===== src/rtl/csm_shared_regfile.sv =====
// Two-port contended shared register file with per-register hold/release locks.
// Optional CSM_RR_ARB_EN: round-robin arbitration of same-edge hold/hold and write/write collisions.
module csm_shared_regfile #(
  parameter int DATA_W   = 8,
  parameter int NUM_REGS = 4
) (
  input  logic              clk,
  input  logic              reset_n,
  input  logic [DATA_W-1:0] A_in_AD,
  input  logic              A_rw,
  input  logic              A_enable,
  input  logic              A_hold,
  input  logic              A_release,
  output logic              A_ack,
  output logic [1:0]        A_err,
  output logic [DATA_W-1:0] A_out_data,
  input  logic [DATA_W-1:0] B_in_AD,
  input  logic              B_rw,
  input  logic              B_enable,
  input  logic              B_hold,
  input  logic              B_release,
  output logic              B_ack,
  output logic [1:0]        B_err,
  output logic [DATA_W-1:0] B_out_data
);
  localparam int AW = (NUM_REGS > 1) ? $clog2(NUM_REGS) : 1;
  localparam logic [DATA_W-1:0] NR = DATA_W'(NUM_REGS);
  localparam logic [1:0] E_OK = 2'b00, E_LOCK = 2'b01, E_ADDR = 2'b10, E_PROTO = 2'b11;

  typedef enum logic [1:0] {IDLE = 2'd0, WR_DATA = 2'd1, RESP = 2'd2} st_t;

  // index 0 = port A, index 1 = port B
  logic [1:0][DATA_W-1:0] in_ad;
  logic [1:0]             rw, en, hold, rel;
  assign in_ad = {B_in_AD, A_in_AD};
  assign rw    = {B_rw, A_rw};
  assign en    = {B_enable, A_enable};
  assign hold  = {B_hold, A_hold};
  assign rel   = {B_release, A_release};

  st_t                    st_q [2];
  st_t                    st_d [2];
  logic [1:0][AW-1:0]     addr_q, addr_d, in_idx;
  logic [1:0][1:0]        err_q, err_d;
  logic [1:0][DATA_W-1:0] out_q, out_d;
  logic [NUM_REGS-1:0][DATA_W-1:0] mem_q;
  logic [NUM_REGS-1:0]    lock_v, lock_own;
  logic [1:0]             bad, other_lk, commit, hold_req, wr_en, lk_set, lk_clr, lose;
  logic                   wr_coll, hold_coll, win_b;

  // Per-port request decode against the registered lock table
  always_comb begin
    in_idx   = '0;
    bad      = '0;
    other_lk = '0;
    commit   = '0;
    hold_req = '0;
    for (int p = 0; p < 2; p++) begin
      in_idx[p]   = in_ad[p][AW-1:0];
      bad[p]      = in_ad[p] >= NR;
      other_lk[p] = !bad[p] && lock_v[in_idx[p]] && (lock_own[in_idx[p]] != 1'(p));
      commit[p]   = (st_q[p] == WR_DATA) &&
                    !(lock_v[addr_q[p]] && (lock_own[addr_q[p]] != 1'(p)));
      hold_req[p] = (st_q[p] == IDLE) && !en[p] && hold[p] && !rel[p] && !bad[p] && !other_lk[p];
    end
  end

  assign wr_coll   = commit[0] && commit[1] && (addr_q[0] == addr_q[1]);
  assign hold_coll = hold_req[0] && hold_req[1] && (in_idx[0] == in_idx[1]);
  assign lose      = {~win_b, win_b};

`ifdef CSM_RR_ARB_EN
  // last_b records the most recent collision winner; reset value makes A win first
  logic last_b;
  always_ff @(posedge clk or negedge reset_n)
    if (!reset_n)                  last_b <= 1'b1;
    else if (wr_coll || hold_coll) last_b <= win_b;
  assign win_b = ~last_b;
`else
  assign win_b = 1'b0;
`endif

  always_comb begin
    addr_d = addr_q;
    err_d  = err_q;
    out_d  = out_q;
    wr_en  = '0;
    lk_set = '0;
    lk_clr = '0;
    for (int p = 0; p < 2; p++) begin
      st_d[p] = st_q[p];
      case (st_q[p])
        IDLE: begin
          if (en[p]) begin
            addr_d[p] = in_idx[p];
            st_d[p]   = RESP;
            if (bad[p])           err_d[p] = E_ADDR;
            else if (other_lk[p]) err_d[p] = E_LOCK;
            else if (!rw[p]) begin
              err_d[p] = E_OK;
              out_d[p] = mem_q[in_idx[p]];
            end else st_d[p] = WR_DATA;
          end else if (hold[p] || rel[p]) begin
            st_d[p] = RESP;
            if (hold[p] && rel[p])               err_d[p] = E_PROTO;
            else if (bad[p])                     err_d[p] = E_ADDR;
            else if (hold[p]) begin
              if (other_lk[p] || (hold_coll && lose[p])) err_d[p] = E_LOCK;
              else begin
                err_d[p]  = E_OK;
                lk_set[p] = 1'b1;
              end
            end else if (lock_v[in_idx[p]] && (lock_own[in_idx[p]] == 1'(p))) begin
              err_d[p]  = E_OK;
              lk_clr[p] = 1'b1;
            end else err_d[p] = E_PROTO;
          end
        end
        WR_DATA: begin
          st_d[p] = RESP;
          if (!commit[p])               err_d[p] = E_LOCK;
          else if (wr_coll && lose[p])  err_d[p] = E_PROTO;
          else begin
            err_d[p] = E_OK;
            wr_en[p] = 1'b1;
          end
        end
        RESP:    st_d[p] = IDLE;
        default: st_d[p] = IDLE;
      endcase
      if (st_d[p] == RESP && err_d[p] != E_OK) out_d[p] = '0;
    end
  end

  always_ff @(posedge clk or negedge reset_n) begin
    if (!reset_n) begin
      st_q[0] <= IDLE;
      st_q[1] <= IDLE;
      addr_q  <= '0;
      err_q   <= '0;
      out_q   <= '0;
    end else begin
      st_q[0] <= st_d[0];
      st_q[1] <= st_d[1];
      addr_q  <= addr_d;
      err_q   <= err_d;
      out_q   <= out_d;
    end
  end

  // Arbitration above guarantees no two ports write the same mem/lock entry on one edge
  always_ff @(posedge clk or negedge reset_n) begin
    if (!reset_n) begin
      mem_q    <= '0;
      lock_v   <= '0;
      lock_own <= '0;
    end else begin
      for (int p = 0; p < 2; p++) begin
        if (wr_en[p]) mem_q[addr_q[p]] <= in_ad[p];
        if (lk_set[p]) begin
          lock_v[in_idx[p]]   <= 1'b1;
          lock_own[in_idx[p]] <= 1'(p);
        end
        if (lk_clr[p]) lock_v[in_idx[p]] <= 1'b0;
      end
    end
  end

  assign A_ack      = (st_q[0] == RESP);
  assign B_ack      = (st_q[1] == RESP);
  assign A_err      = A_ack ? err_q[0] : 2'b00;
  assign B_err      = B_ack ? err_q[1] : 2'b00;
  assign A_out_data = out_q[0];
  assign B_out_data = out_q[1];
endmodule


===== config.mk =====
export PLATFORM = ihp-sg13g2
export DESIGN_NAME = csm_shared_regfile
export DESIGN_NICKNAME = d
export VERILOG_FILES = /design/src/rtl/csm_shared_regfile.sv
export SDC_FILE = /design/constraint.sdc
export NUM_CORES = 1
export LEC_CHECK = 0
export ABC_CLOCK_PERIOD_IN_PS = 3670
export BUFFER_PORTS_ARGS = -buffer_cell sg13g2_buf_2
export CAP_MARGIN = 20
export CORE_MARGIN = 20
export CORE_UTILIZATION = 50
export DETAILED_ROUTE_END_ITERATION = 16
export PLACE_DENSITY = 0.74
export SETUP_SLACK_MARGIN = 0.3
export SYNTH_ARGS = -nofsm -noshare
export SYNTH_HDL_FRONTEND = slang
export SYNTH_SLANG_ARGS = --single-unit

===== constraint.sdc =====
create_clock -name clk -period 3.67 [get_ports clk]
set_input_delay 0.734 -clock clk [delete_from_list [all_inputs] [get_ports clk]]
set_output_delay 0.734 -clock clk [all_outputs]
set_load 0.01 [all_outputs]

Word level (Yosys, flattened, before mapping)

Index checks and enable logic that the tools add are counted.

Equal/unequal tests: 14
Magnitude comparators: 10
Mux-type cells: 122
Bitwise logic cells: 11
Reduce and logical (&&, ||, !) cells: 57

Operators with widths:

| kind                                                              | count |
|---|---|
| 2-to-1 mux 8 bit                                                  | 16 |
| bitwise mux 32 bit                                                | 2 |
| 2-to-1 mux 2 bit                                                  | 32 |
| 2-to-1 mux 32 bit                                                 | 2 |
| 2-to-1 mux 1 bit                                                  | 46 |
| binary-select mux 8 bit (select 2 bit)                            | 2 |
| demux 8 bit (select 2 bit)                                        | 2 |
| logical AND 1 bit                                                 | 32 |
| 2-to-1 mux 4 bit                                                  | 6 |
| binary-select mux 1 bit (select 2 bit)                            | 8 |
| greater-or-equal comparator 8 x 3 -> 1 bit, second input constant | 2 |
| case mux 2 bit (2 select lines)                                   | 4 |
| AND 4 bit                                                         | 3 |
| < comparator 2 x 3 -> 1 bit, second input constant                | 4 |
| inequality test 2 x 1 -> 1 bit, second input constant             | 6 |
| bitwise OR 4 bit                                                  | 3 |
| nonzero test 2 bit                                                | 6 |
| zero test 1 bit                                                   | 10 |
| AND reduction 5 bit                                               | 2 |
| equality test 2 bit, second input constant                        | 4 |
| greater-or-equal comparator 2 x 1 -> 1 bit, second input constant | 4 |
| NOT 4 bit                                                         | 2 |
| demux 1 bit (select 2 bit)                                        | 2 |
| equality test 2 x 1 -> 1 bit, second input constant               | 2 |
| other kinds (5)                                                   | 12 |

Input port bits: 26
Register bits after elaboration: 68
Output and inout port bits: 22
Word-level logic and storage cells: 228

Depth between registers and ports, before layout

Gate-level depths: netlist of the first run.

Depth after elaboration: 20
Gate-level depth with buffers: 10

Worst setup path before layout of the first run

Ideal clock, no wire load.

Path type: in2reg
Start: input port A_in_AD[1]
End: register out_q (netlist bit A_out_data[0])
Arrival: 1719 ps
Path buffers: 2
Stages on the path: 8
Setup time: 117 ps
Required time: 3553 ps
Path slack: 1835 ps
Cells stage by stage: buf_2 > mux4_1 > nand2_1 > and3_1 > nand3_1 > buf_1 > mux2_1 > and2_1

Longest elaborated chain between the ends: 15
Elaborated cells on any way between the ends: 41
Classes of those cells: order compare: 1; eq/ne: 4; mux: 26; bitwise: 1; reduce/logical: 9

Ends and longest elaborated chain:

| element                                                                                                     | RTL line    | RTL |
|---|---|---|
| from (decl)                                                                                                 | 9           | `input logic [DATA_W-1:0] A_in_AD,` |
| greater-or-equal comparator 8 x 3 -> 1 bit / binary-select mux 1 bit (select 2 bit) (equally long branches) | 60, 61, 113 |  |
| zero test 1 bit / 2-to-1 mux 1 bit (equally long branches)                                                  | 61, 113     |  |
| logical AND 1 bit / NOT 1 bit (equally long branches)                                                       | 61, 113     |  |
| logical AND 1 bit, on equally long branches                                                                 | 61, 113     |  |
| 2-to-1 mux 1 bit / 2-to-1 mux 2 bit (equally long branches)                                                 | 108, 113    |  |
| 2-to-1 mux 2 bit                                                                                            | 107         | `else if (hold[p]) begin` |
| 2-to-1 mux 2 bit                                                                                            | 106         | `else if (bad[p]) err_d[p] = E_ADDR;` |
| 2-to-1 mux 2 bit                                                                                            | 105         | `if (hold[p] && rel[p]) err_d[p] = E_PROTO;` |
| 2-to-1 mux 2 bit                                                                                            | 103         | `end else if (hold[p] \|\| rel[p]) begin` |
| 2-to-1 mux 2 bit                                                                                            | 94          | `if (en[p]) begin` |
| case mux 2 bit (2 select lines)                                                                             | 92          | `case (st_q[p])` |
| nonzero test 2 bit                                                                                          | 131         | `if (st_d[p] == RESP && err_d[p] != E_OK) out_d[p] = '0;` |
| logical AND 1 bit                                                                                           | 131         |  |
| inequality test 2 x 1 -> 1 bit (no line) / nonzero test 2 bit (equally long branches)                       | --          |  |
| AND reduction 5 bit (no line)                                                                               | --          |  |
| to (signal assigned)                                                                                        | 147         | `out_q <= out_d;` |
| to (decl)                                                                                                   | 45          | `logic [1:0][DATA_W-1:0] out_q, out_d;` |

Parallel ways exist; a longest one is shown, timed or not. The select of a mux whose other input is x is not followed.
A chain may end at the register's enable or synchronous reset.

Final worst setup path of the first run

Start: input port B_in_AD[4]
End: register out_q (netlist bit B_out_data[0])

Longest elaborated chain between the ends: 20
Elaborated cells on any way between the ends: 33
Classes of those cells: order compare: 1; eq/ne: 4; mux: 14; reduce/logical: 14

Ends and longest elaborated chain:

| element                                                                               | RTL line | RTL |
|---|---|---|
| from (decl)                                                                           | 17       | `input logic [DATA_W-1:0] B_in_AD,` |
| greater-or-equal comparator 8 x 3 -> 1 bit *                                          | 60       | `bad[p] = in_ad[p] >= NR;` |
| zero test 1 bit                                                                       | 61, 64   |  |
| logical AND 1 bit (2 in series)                                                       | 61       | `other_lk[p] = !bad[p] && lock_v[in_idx[p]] && (lock_own[in_idx[p]] != 1'(p));` |
| zero test 1 bit                                                                       | 64       | `hold_req[p] = (st_q[p] == IDLE) && !en[p] && hold[p] && !rel[p] && !bad[p] && !other_lk[p];` |
| logical AND 1 bit                                                                     | 64       |  |
| logical AND 1 bit (2 in series)                                                       | 69       | `assign hold_coll = hold_req[0] && hold_req[1] && (in_idx[0] == in_idx[1]);` |
| logical OR 1 bit                                                                      | 108      | `if (other_lk[p] \|\| (hold_coll && lose[p])) err_d[p] = E_LOCK;` |
| 2-to-1 mux 1 bit                                                                      | 108      |  |
| [... 2 more ...]                                                                      | --       |  |
| 2-to-1 mux 2 bit                                                                      | 105      |  |
| 2-to-1 mux 2 bit                                                                      | 103      |  |
| 2-to-1 mux 2 bit                                                                      | 94       |  |
| case mux 2 bit (2 select lines)                                                       | 92       |  |
| nonzero test 2 bit                                                                    | 131      |  |
| logical AND 1 bit                                                                     | 131      |  |
| inequality test 2 x 1 -> 1 bit (no line) / nonzero test 2 bit (equally long branches) | --       |  |
| AND reduction 5 bit (no line)                                                         | --       |  |

Every way passes the cells marked *; elsewhere a longest branch is shown, timed or not.

==> out/metrics.cfg, run 1 <==
[run_status]
status = finished, violations left
violations = fanout limit

[route]
wl_per_cell_um = 30.0
drt_first_iter_violations = 209
drtPass1Iterations = 4
route.metal4.wl_um = 657
ant_nets = 0
drc = 0
drt_wl_total_um = 14900
metal3_length_um = 6670
metal2_length_um = 7570
vias = 3398
via_per_inst = 6.84

[clocking]
cts_sinks = 68
cts_buffers = 17
clockRootBuffer = buf_4
ctsHoldBuffers = 0
clockBufferDepth = 2
insertion_delay_ns = 0.33
cts_tree = done
clk_pin_slew_ns = 0.03
cts_setup_buffers = 0
cts_max_level = 4
postCtsResizedCells = 0

[synthesis]
syn-instance-count = 418
syn_area_mm2 = 0.00747
synth-xor-area-share = 0.00777
synth_compound_gate_area_share = 0.116
synth_warnings = 1
syn_avg_cell_area_um2 = 17.9
ys_top_cells_by_area = dfrbpq_1 (45%), mux4_1 (11%), a22oi_1 (5.8%)
yosysSeqAreaShare = 0.446
ys_seq_elements = 68
synth_nets = 444
netlist.area_leader.share = 0.446
yosys.area_share.simple = 0.210
synthMuxAreaShare = 0.156
synth_comb_area_leader = simple AND/OR/NAND/NOR gates
synth_top_cell_by_area = dfrbpq_1
synth_cell_types = 41
synth_ff_type = dfrbpq_1

[sta]
slew_viol_final = 0
hold_violations = 0
fmax_mhz = 457
worstMarginPinSlew_ns = 0.719
tns_ns = 0
period_share = 0.596
setup_viol = 0
holdWs_ns = 0.301
rsz0062_at_grt = no
layout_min_cycle_time_ns = 2.19
drv_fanout = 1
finClkSkew_ns = 0.00358
slew-limit-headroom = 0.713

[critical_path]
critPathKind = primary input to register
path_cells = buf_2, or4_1, nor3_2, nand2b_2, nor3_1, mux2_1, and2_1
worst_setup_path_end_kind = register
crit_slowest_cell = nor3_1
crit_arrival_ns = 2.41
path_max_fanout = 8
start_kind = primary input
worstPathRequired_ns = 3.89
max_stage_delay_ns = 0.60

[die]
nWellTaps = 0
io-pin-count = 48
start_util = 0.523
die_area_mm2 = 0.0263
rows = 31
die_w_um = 162
coreArea_mm2 = 0.0143
die_h_um = 162

[layout]
nets = 513
final_common_cell = dfrbpq_1
fin_cells = 497
final_cell_mix = dfrbpq_1 (68), nand2_1 (52), buf_2 (47), inv_1 (40), a22oi_1 (40)
area_delta_synth_final_pct = 10.5
drive_gt1_frac = 0.169
diodes = 0
filler_cell_count = 773

[power_and_ir_drop]
power_density_mw_per_mm2 = 212
leakage_nw = 419
peakVddDrop_v = 0.00298
p_total_mw = 1.75

[global_route]
gr-usage-metal4 = 0
grtUsagemetal3 = 0.125
top_usage_layer = Metal2
grt_pass1_wl_um = 23600
grt.metal2_usage = 0.201
grt_util_all_layers = 0.0793
grt_max_degree = 17
grt_pass1_vias = 3520
antenna_found_initial = 0
overflow = 0

[placement]
place_inst = 468
dp_hpwl_um = 11600
port_buffers = 47
gp_congestion = 0.488

[job]
drv_cap = 0

[hold_path]
hold_path.class = register to register

-- cell type report --
type	count	area (um^2)	share of cell area
Clock inverter	12	65.3	0.00791
Multi-Input combinational cell	293	3650	0.443
Sequential cell	68	3330	0.404
Inverter	29	160	0.0193
Timing Repair Buffer	78	651	0.0789
Clock buffer	17	392	0.0475
-- per-layer routing --
metal   up-vias  share of wire
Metal1     1718              -
Metal4        0          0.044
Metal2     1559           0.51
Metal5        -              0
Metal3      121           0.45
-- Yosys cell counts, types with 5 or more instances --
| cell type | instances |
|---|---|
| buf_4 | 5 |
| a21oi_1 | 12 |
| nand2b_1 | 12 |
| nand3_1 | 5 |
| buf_2 | 8 |
| nor2b_1 | 10 |
| dfrbpq_1 | 68 |
| buf_1 | 12 |
| mux4_1 | 21 |
| nor2_1 | 12 |
| nor4_2 | 7 |
| nand2_1 | 52 |
| and2_1 | 28 |
| mux2_1 | 19 |
| a22oi_1 | 40 |
| inv_1 | 28 |
| nor3_1 | 8 |
| o21ai_1 | 26 |
-- worst max-delay path: cells and delay by family --
family / cells / cell delay (ns)
buffers and inverters: 1 / 0.08
multiplexers: 1 / 0.28
AND/OR/NAND/NOR: 5 / 1.31
-- report_power, final --
group          internal, mW  switching (mW)  total [mW]
clock network         0.338           0.219       0.558
logic                0.0852          0.0887       0.174
registers             0.992          0.0284        1.02
-- final timing paths --
kind / start / to / slack (ns) / cells past startpoint
worst max-delay path: B_in_AD[4] / B_out_data[0] / 1.48 / 7
worst min-delay path: mem_q[31] / mem_q[31] / 0.30 / 2
worst max register to register: lock_v[3] / B_out_data[0] / 1.91 / 6
worst min register to register: mem_q[31] / mem_q[31] / 0.30 / 2
max in group asynchronous: reset_n / st_q[0] / 2.11 / 5
min in group asynchronous: reset_n / mem_q[31] / 0.62 / 1
-- state kept, by name (all words and copies together), names as in the netlist --
register / cells
mem_q: 32
B_out_data: 8
lock_v: 4
st_q: 4
A_out_data: 8
err_q: 4
addr_q: 4
lock_own: 4
-- cell families (layout without fill, tap and decap cells) --
family	Yosys count	after routing
and+or+nand+nor	164	164
AOI/OAI and AO/OA	84	84
DFF	68	68
buffers and inverters	57	136
muxes	41	41
xor gates and xnor gates	4	4
-- stage by stage --
stage | util | setup slack, ns | instance area, um^2
global route | 0.578 | 1.38 | 8250
global placement | 0.546 | 1.20 | 7800
detailed placement | 0.546 | 1.13 | 7800
CTS | 0.578 | 1.50 | 8250
floorplan | - | 1.83 | 7470
finish | 0.578 | 1.48 | 8250
Power figures use the tool's default switching activity.
==> run 2: changes to the inputs <==
--- a/config.mk
+++ b/config.mk
@@ -5,13 +5,13 @@
 export SDC_FILE = /design/constraint.sdc
 export NUM_CORES = 1
 export LEC_CHECK = 0
-export ABC_CLOCK_PERIOD_IN_PS = 3670
+export ABC_CLOCK_PERIOD_IN_PS = 1800
 export BUFFER_PORTS_ARGS = -buffer_cell sg13g2_buf_2
 export CAP_MARGIN = 20
 export CORE_MARGIN = 20
 export CORE_UTILIZATION = 50
 export DETAILED_ROUTE_END_ITERATION = 16
-export PLACE_DENSITY = 0.74
+export PLACE_DENSITY = 0.77
 export SETUP_SLACK_MARGIN = 0.3
 export SYNTH_ARGS = -nofsm -noshare
 export SYNTH_HDL_FRONTEND = slang
==> constraint.sdc (replaced) <==
create_clock -name clk -period 1.8 [get_ports clk]
set_input_delay 0.36 -clock clk [delete_from_list [all_inputs] [get_ports clk]]
set_output_delay 0.36 -clock clk [all_outputs]
set_load 0.01 [all_outputs]
==> run 2 against run 1 <==
The flow still finishes with violations (fanout limit). Sequential share of layout area shrank 0.70 points. Flip-flop and latch count unchanged. Cell area grew 2.1%. First-iteration DRC count rose by 7.7%. Count of clock-buffer cells in the layout did not move. Cell count rose by 2.4%. Critical path type is now register to register. Largest cell class unchanged. Highest routed layer is now Metal5.
==> out/metrics.cfg, run 2 (synthesized netlist as in run 1, its figures left out) <==
[run_status]
status = finished, violations left
violations = fanout limit

[power_and_ir_drop]
peakVddDrop_v = 0.00556
leakage_nw = 416
power_density_mw_per_mm2 = 426

[sta]
hold_violations = 0
rsz0062_at_grt = yes
slew_viol_final = 0
slew-limit-headroom = 0.851
layout_min_cycle_time_ns = 1.43
worstMarginPinSlew_ns = 0.373
fmax_mhz = 698
setup_ws_ns = 0.368
period_share = 0.796
setup_viol = 0
finClkSkew_ns = 0.00509
drv_fanout = 1

[critical_path]
crit_slowest_cell = or4_1
crit_arrival_ns = 1.64
ff2ff_path_depth = 7
worst_setup_path_end_kind = register
max_stage_delay_ns = 0.32
crit_buf_inv = 1
setup.worst_path.start = st_q[2]
critPathKind = register to register
crit_family = simple AND/OR/NAND/NOR gates
start_kind = register
cp_num_cells = 7
path_max_fanout = 8
r2r-start = st_q[2]
worstPathRequired_ns = 2.01
path_cells = nand2b_1, or4_1, nand2_2, nor2_2, buf_1, a22oi_1, o21ai_1

[die]
die_h_um = 162
nWellTaps = 0
coreArea_mm2 = 0.0143
die_area_mm2 = 0.0263
die_w_um = 162
io-pin-count = 48
start_util = 0.523
rows = 31

[route]
vias = 3458
drt_first_iter_violations = 225
drc = 0
metal2_length_um = 7310
ant_nets = 0
wl_per_cell_um = 29.5
route.metal4.wl_um = 943
drtPass1Iterations = 5
via_per_inst = 6.79
metal3_length_um = 6680
drt_wl_total_um = 15000

[global_route]
antenna_found_initial = 0
overflow = 0
grt_pass1_wl_um = 23400
grt_pass1_vias = 3542
grt_max_degree = 17
grt_util_all_layers = 0.0794

[job]
drv_cap = 0

[layout]
final_common_cell = dfrbpq_1
diodes = 0
fin_cells = 509
drive_gt1_frac = 0.202
final_cell_mix = dfrbpq_1 (62), buf_2 (54), nand2_1 (52), inv_1 (40), a22oi_1 (40)
largest_reg_flops = 32
largest_register = mem_q
nets = 525
area_delta_synth_final_pct = 12.8

[clocking]
cts_sinks = 68
clk_pin_slew_ns = 0.03
cts_max_level = 4
cts_buffers = 17
clockBufferDepth = 2
cts_tree = done
clockRootBuffer = buf_4
insertion_delay_ns = 0.33
ctsHoldBuffers = 0

[placement]
place_inst = 473
dp_hpwl_um = 11400
place_ws_ns = -0.0309
gp_congestion = 0.480
port_buffers = 47

[hold_path]
whs_path_depth = 3
hold_start = A_rw
hold_path.class = primary input to register

run 2: cell count changes in the layout (fill, tap and decap cells not counted), sizes merged:
cell / previous run / this run
buf: 95 / 107
run 2: worst paths after layout:
kind	end	slack, ns
max in group asynchronous	addr_q[3]	0.96
min in group asynchronous	mem_q[6]	0.25
setup / recovery	mem_q[3]	0.37
hold / removal	st_q[2]	0.22
setup reg to reg	mem_q[3]	0.37
hold reg to reg	mem_q[27]	0.30
run 2: layout make-up:
class	instances	area, um^2
Multi-Input combinational cell	293	3670
Sequential cell	68	3340
Fill cell	750	5860
Inverter	29	160
Clock inverter	12	65.3
Timing Repair Buffer	90	800
Clock buffer	17	392
run 2: routing by layer:
metal / track usage / up-vias / share of wire
Metal2: 0.205 / 1552 / 0.49
Metal3: 0.122 / 149 / 0.45
Metal1: - / 1753 / -
Metal5: 0 / - / 0.0036
Metal4: 0.00140 / 4 / 0.063
run 2: repair_timing:
action	4_1_cts	5_1_grt
gates resized for setup	1	12
setup buffers	2	5
pin swaps	2	5
setup endpoints to repair	16	48
run 2: worst min-delay path, cell delays in order:
cell	delay, ns
buf_2	0.07
nand3_1	0.05
nor2_1	0.03
run 2: where the power goes:
| group | internal, mW | switching (mW) |
|---|---|---|
| clock network | 0.689 | 0.452 |
| registers | 2.03 | 0.0596 |
| logic | 0.179 | 0.180 |
run 2: metrics by stage:
step	power (mW)	hold WS (ns)	utilization	setup TNS (ns)	cell area, um^2
floorplan	2.37	0.275	-	0	7470
global placement	2.44	0.284	0.548	0	7830
detailed placement	2.45	0.291	0.548	-0.139	7830
CTS	3.59	0.208	0.583	0	8330
global route	3.71	0.193	0.590	0	8430
finish	3.59	0.219	0.590	0	8430
==> run 3: changes to the inputs <==
--- a/config.mk
+++ b/config.mk
@@ -5,13 +5,14 @@
 export SDC_FILE = /design/constraint.sdc
 export NUM_CORES = 1
 export LEC_CHECK = 0
-export ABC_CLOCK_PERIOD_IN_PS = 1800
+export ABC_AREA = 1
+export ABC_CLOCK_PERIOD_IN_PS = 1460
 export BUFFER_PORTS_ARGS = -buffer_cell sg13g2_buf_2
 export CAP_MARGIN = 20
 export CORE_MARGIN = 20
 export CORE_UTILIZATION = 50
 export DETAILED_ROUTE_END_ITERATION = 16
-export PLACE_DENSITY = 0.77
+export PLACE_DENSITY = 0.73
 export SETUP_SLACK_MARGIN = 0.3
 export SYNTH_ARGS = -nofsm -noshare
 export SYNTH_HDL_FRONTEND = slang
==> constraint.sdc (replaced) <==
create_clock -name clk -period 1.46 [get_ports clk]
set_input_delay 0.292 -clock clk [delete_from_list [all_inputs] [get_ports clk]]
set_output_delay 0.292 -clock clk [all_outputs]
set_load 0.01 [all_outputs]
==> run 3 against run 2 <==
Largest power group unchanged. Critical endpoint is now addr_q[0]. Highest routed layer unchanged. Non-clock buffer count increased by 136. Wire length rose by 34%. Clock power grew 25%. Count of clock-buffer cells in the layout unchanged. Area after synthesis grew 6.2%. The run ends with fanout limit, setup timing unresolved. Combinational power grew 110%. Synthesized cell count up 38%. Cell area rose by 22%. Hold slack worse by 0.0076 ns. Via count up 42%. First-iteration DRC count is 100% higher.
==> out/metrics.cfg, run 3 <==
[power_and_ir_drop]
peakVddDrop_v = 0.0109
leakage_nw = 387
power_density_mw_per_mm2 = 463
p_total_mw = 4.78

[layout]
fin_area_mm2 = 0.0103
largest_reg_flops = 32
area_delta_synth_final_pct = 30.0
filler_cell_count = 724
drive_gt1_frac = 0.300
final_common_cell = buf_1
fin_cells = 802
largest_register = mem_q
diodes = 0
final_cell_mix = buf_1 (138), inv_1 (67), a21oi_1 (66), nand2_1 (64), buf_2 (64)
nets = 818

[route]
drc = 0
drt_first_iter_violations = 453
metal3_length_um = 8050
drt_wl_total_um = 20100
wl_per_cell_um = 25.1
vias = 4927
drtPass1Iterations = 5
ant_nets = 0
route.metal4.wl_um = 2080
metal2_length_um = 9960
via_per_inst = 6.14

[die]
die_area_mm2 = 0.0275
nWellTaps = 0
rows = 32
io-pin-count = 48
coreArea_mm2 = 0.0152
die_w_um = 166
start_util = 0.522
die_h_um = 166

[synthesis]
synth_ff_type = dfrbpq_1
synth_nets = 604
syn_area_mm2 = 0.00793
netlist.area_leader.share = 0.420
ys_seq_elements = 68
ys_top_cells_by_count = nand2_1 (76), a21oi_1 (74), dfrbpq_1 (68)
ys_top_cells_by_area = dfrbpq_1 (42%), a21oi_1 (8.5%), nand2_1 (7.0%)
synth.most_common_cell = nand2_1
syn_avg_cell_area_um2 = 13.7
synth_warnings = 1
synth_top_cell_by_area = dfrbpq_1
yosysSeqAreaShare = 0.420
synth_cell_types = 30
syn-instance-count = 578

[sta]
slew_viol_final = 0
hold_violations = 0
setup_viol = 49
worstMarginPinSlew_ns = 0.229
layout_min_cycle_time_ns = 1.66
tns_ns = -2.91
finClkSkew_ns = 0.00469
fmax_mhz = 601
setup_ws_ns = -0.203
rsz0062_at_grt = yes
slew-limit-headroom = 0.909
period_share = 1.14
drv_fanout = 1

[placement]
place_ws_ns = -0.173
place_inst = 721
gp_congestion = 0.533
postPlaceCellArea_mm2 = 0.00914
dp_hpwl_um = 14700
port_buffers = 47

[critical_path]
crit_arrival_ns = 1.87
worst_setup_path_end_kind = register
critPathKind = register to register
path_max_fanout = 4
worstPathRequired_ns = 1.67
start_kind = register
ff2ff_path_depth = 19

[global_route]
grt_util_all_layers = 0.0976
grt_pass1_wl_um = 31500
grt_pass1_vias = 4756
antenna_found_initial = 0
overflow = 0
grt_max_degree = 17

[clocking]
ctsHoldBuffers = 0
clockBufferDepth = 2
insertion_delay_ns = 0.33
cts_max_level = 4
cts_tree = done
clockRootBuffer = buf_4
cts_sinks = 68
cts_buffers = 17
clk_pin_slew_ns = 0.04

[run_status]
status = finished, violations left
violations = fanout limit, setup timing

[hold_path]
hold_path.class = primary input to async pin

[job]
drv_cap = 0

-- run 3: layer usage --
layer / global-route usage / share of wire / vias to the layer above
Metal4: 0.0123 / 0.10 / 6
Metal2: 0.252 / 0.49 / 2246
Metal3: 0.141 / 0.40 / 279
Metal1: - / - / 2396
Metal5: 0 / 0.0025 / -
-- run 3: final cells by class --
cell class	instances	area (um^2)	area share
Multi-Input combinational cell	407	3930	0.381
Sequential cell	68	3360	0.325
Timing Repair Buffer	226	2110	0.205
Inverter	72	459	0.0445
Clock buffer	17	392	0.0380
Clock inverter	12	65.3	0.00633
-- run 3: final timing paths --
kind / slack (ns) / endpoint / start
setup / recovery: -0.20 / addr_q[0] / addr_q[0]
hold / removal: 0.21 / mem_q[31] / reset_n
setup reg to reg: -0.20 / addr_q[0] / addr_q[0]
hold reg to reg: 0.32 / mem_q[26] / mem_q[26]
max in group asynchronous: 0.80 / B_out_data[2] / reset_n
min in group clk: 0.22 / st_q[0] / B_rw
-- run 3: power breakdown --
part	switching (mW)	total (mW)	internal (mW)
clock	0.569	1.42	0.850
combinational	0.419	0.763	0.345
sequential	0.0778	2.59	2.52
total	1.07	4.78	3.71
-- run 3: cell families (layout without fill, tap and decap cells) --
family	Yosys count	after routing	synth area share
xor gates and xnor gates	4	4	0.00732
and+or+nand+nor	228	228	0.242
AOI/OAI and AO/OA	175	175	0.221
DFF	68	68	0.420
buffers and inverters	103	327	0.110
-- run 3: what timing repair did --
item / 4_1_cts / 5_1_grt
gates resized for setup: 58 / 33
setup buffers: 44 / 8
pin swaps: 23 / 21
gates cloned: 0 / 0
endpoints found under the setup margin: 61 / 65
-- run 3: critical path, cell delays in order, from the launching register on --
cell	delay, ns
dfrbpq_2	0.22
inv_4	0.04
buf_1	0.07
buf_2	0.08
buf_2	0.08
buf_1	0.07
buf_1	0.06
buf_1	0.06
buf_1	0.06
buf_1	0.07
buf_2	0.08
buf_2	0.08
buf_1	0.06
buf_1	0.06
buf_1	0.07
buf_2	0.08
buf_1	0.08
buf_1	0.07
buf_1	0.07
o21ai_1	0.09
-- run 3: stage by stage --
step / hold slack [ns] / util
3_3_place_gp: 0.300 / 0.601
3_5_place_dp: 0.306 / 0.601
5_1_grt: 0.203 / 0.678
6_report: 0.212 / 0.678
4_1_cts: 0.201 / 0.667
2_1_floorplan: 0.287 / -
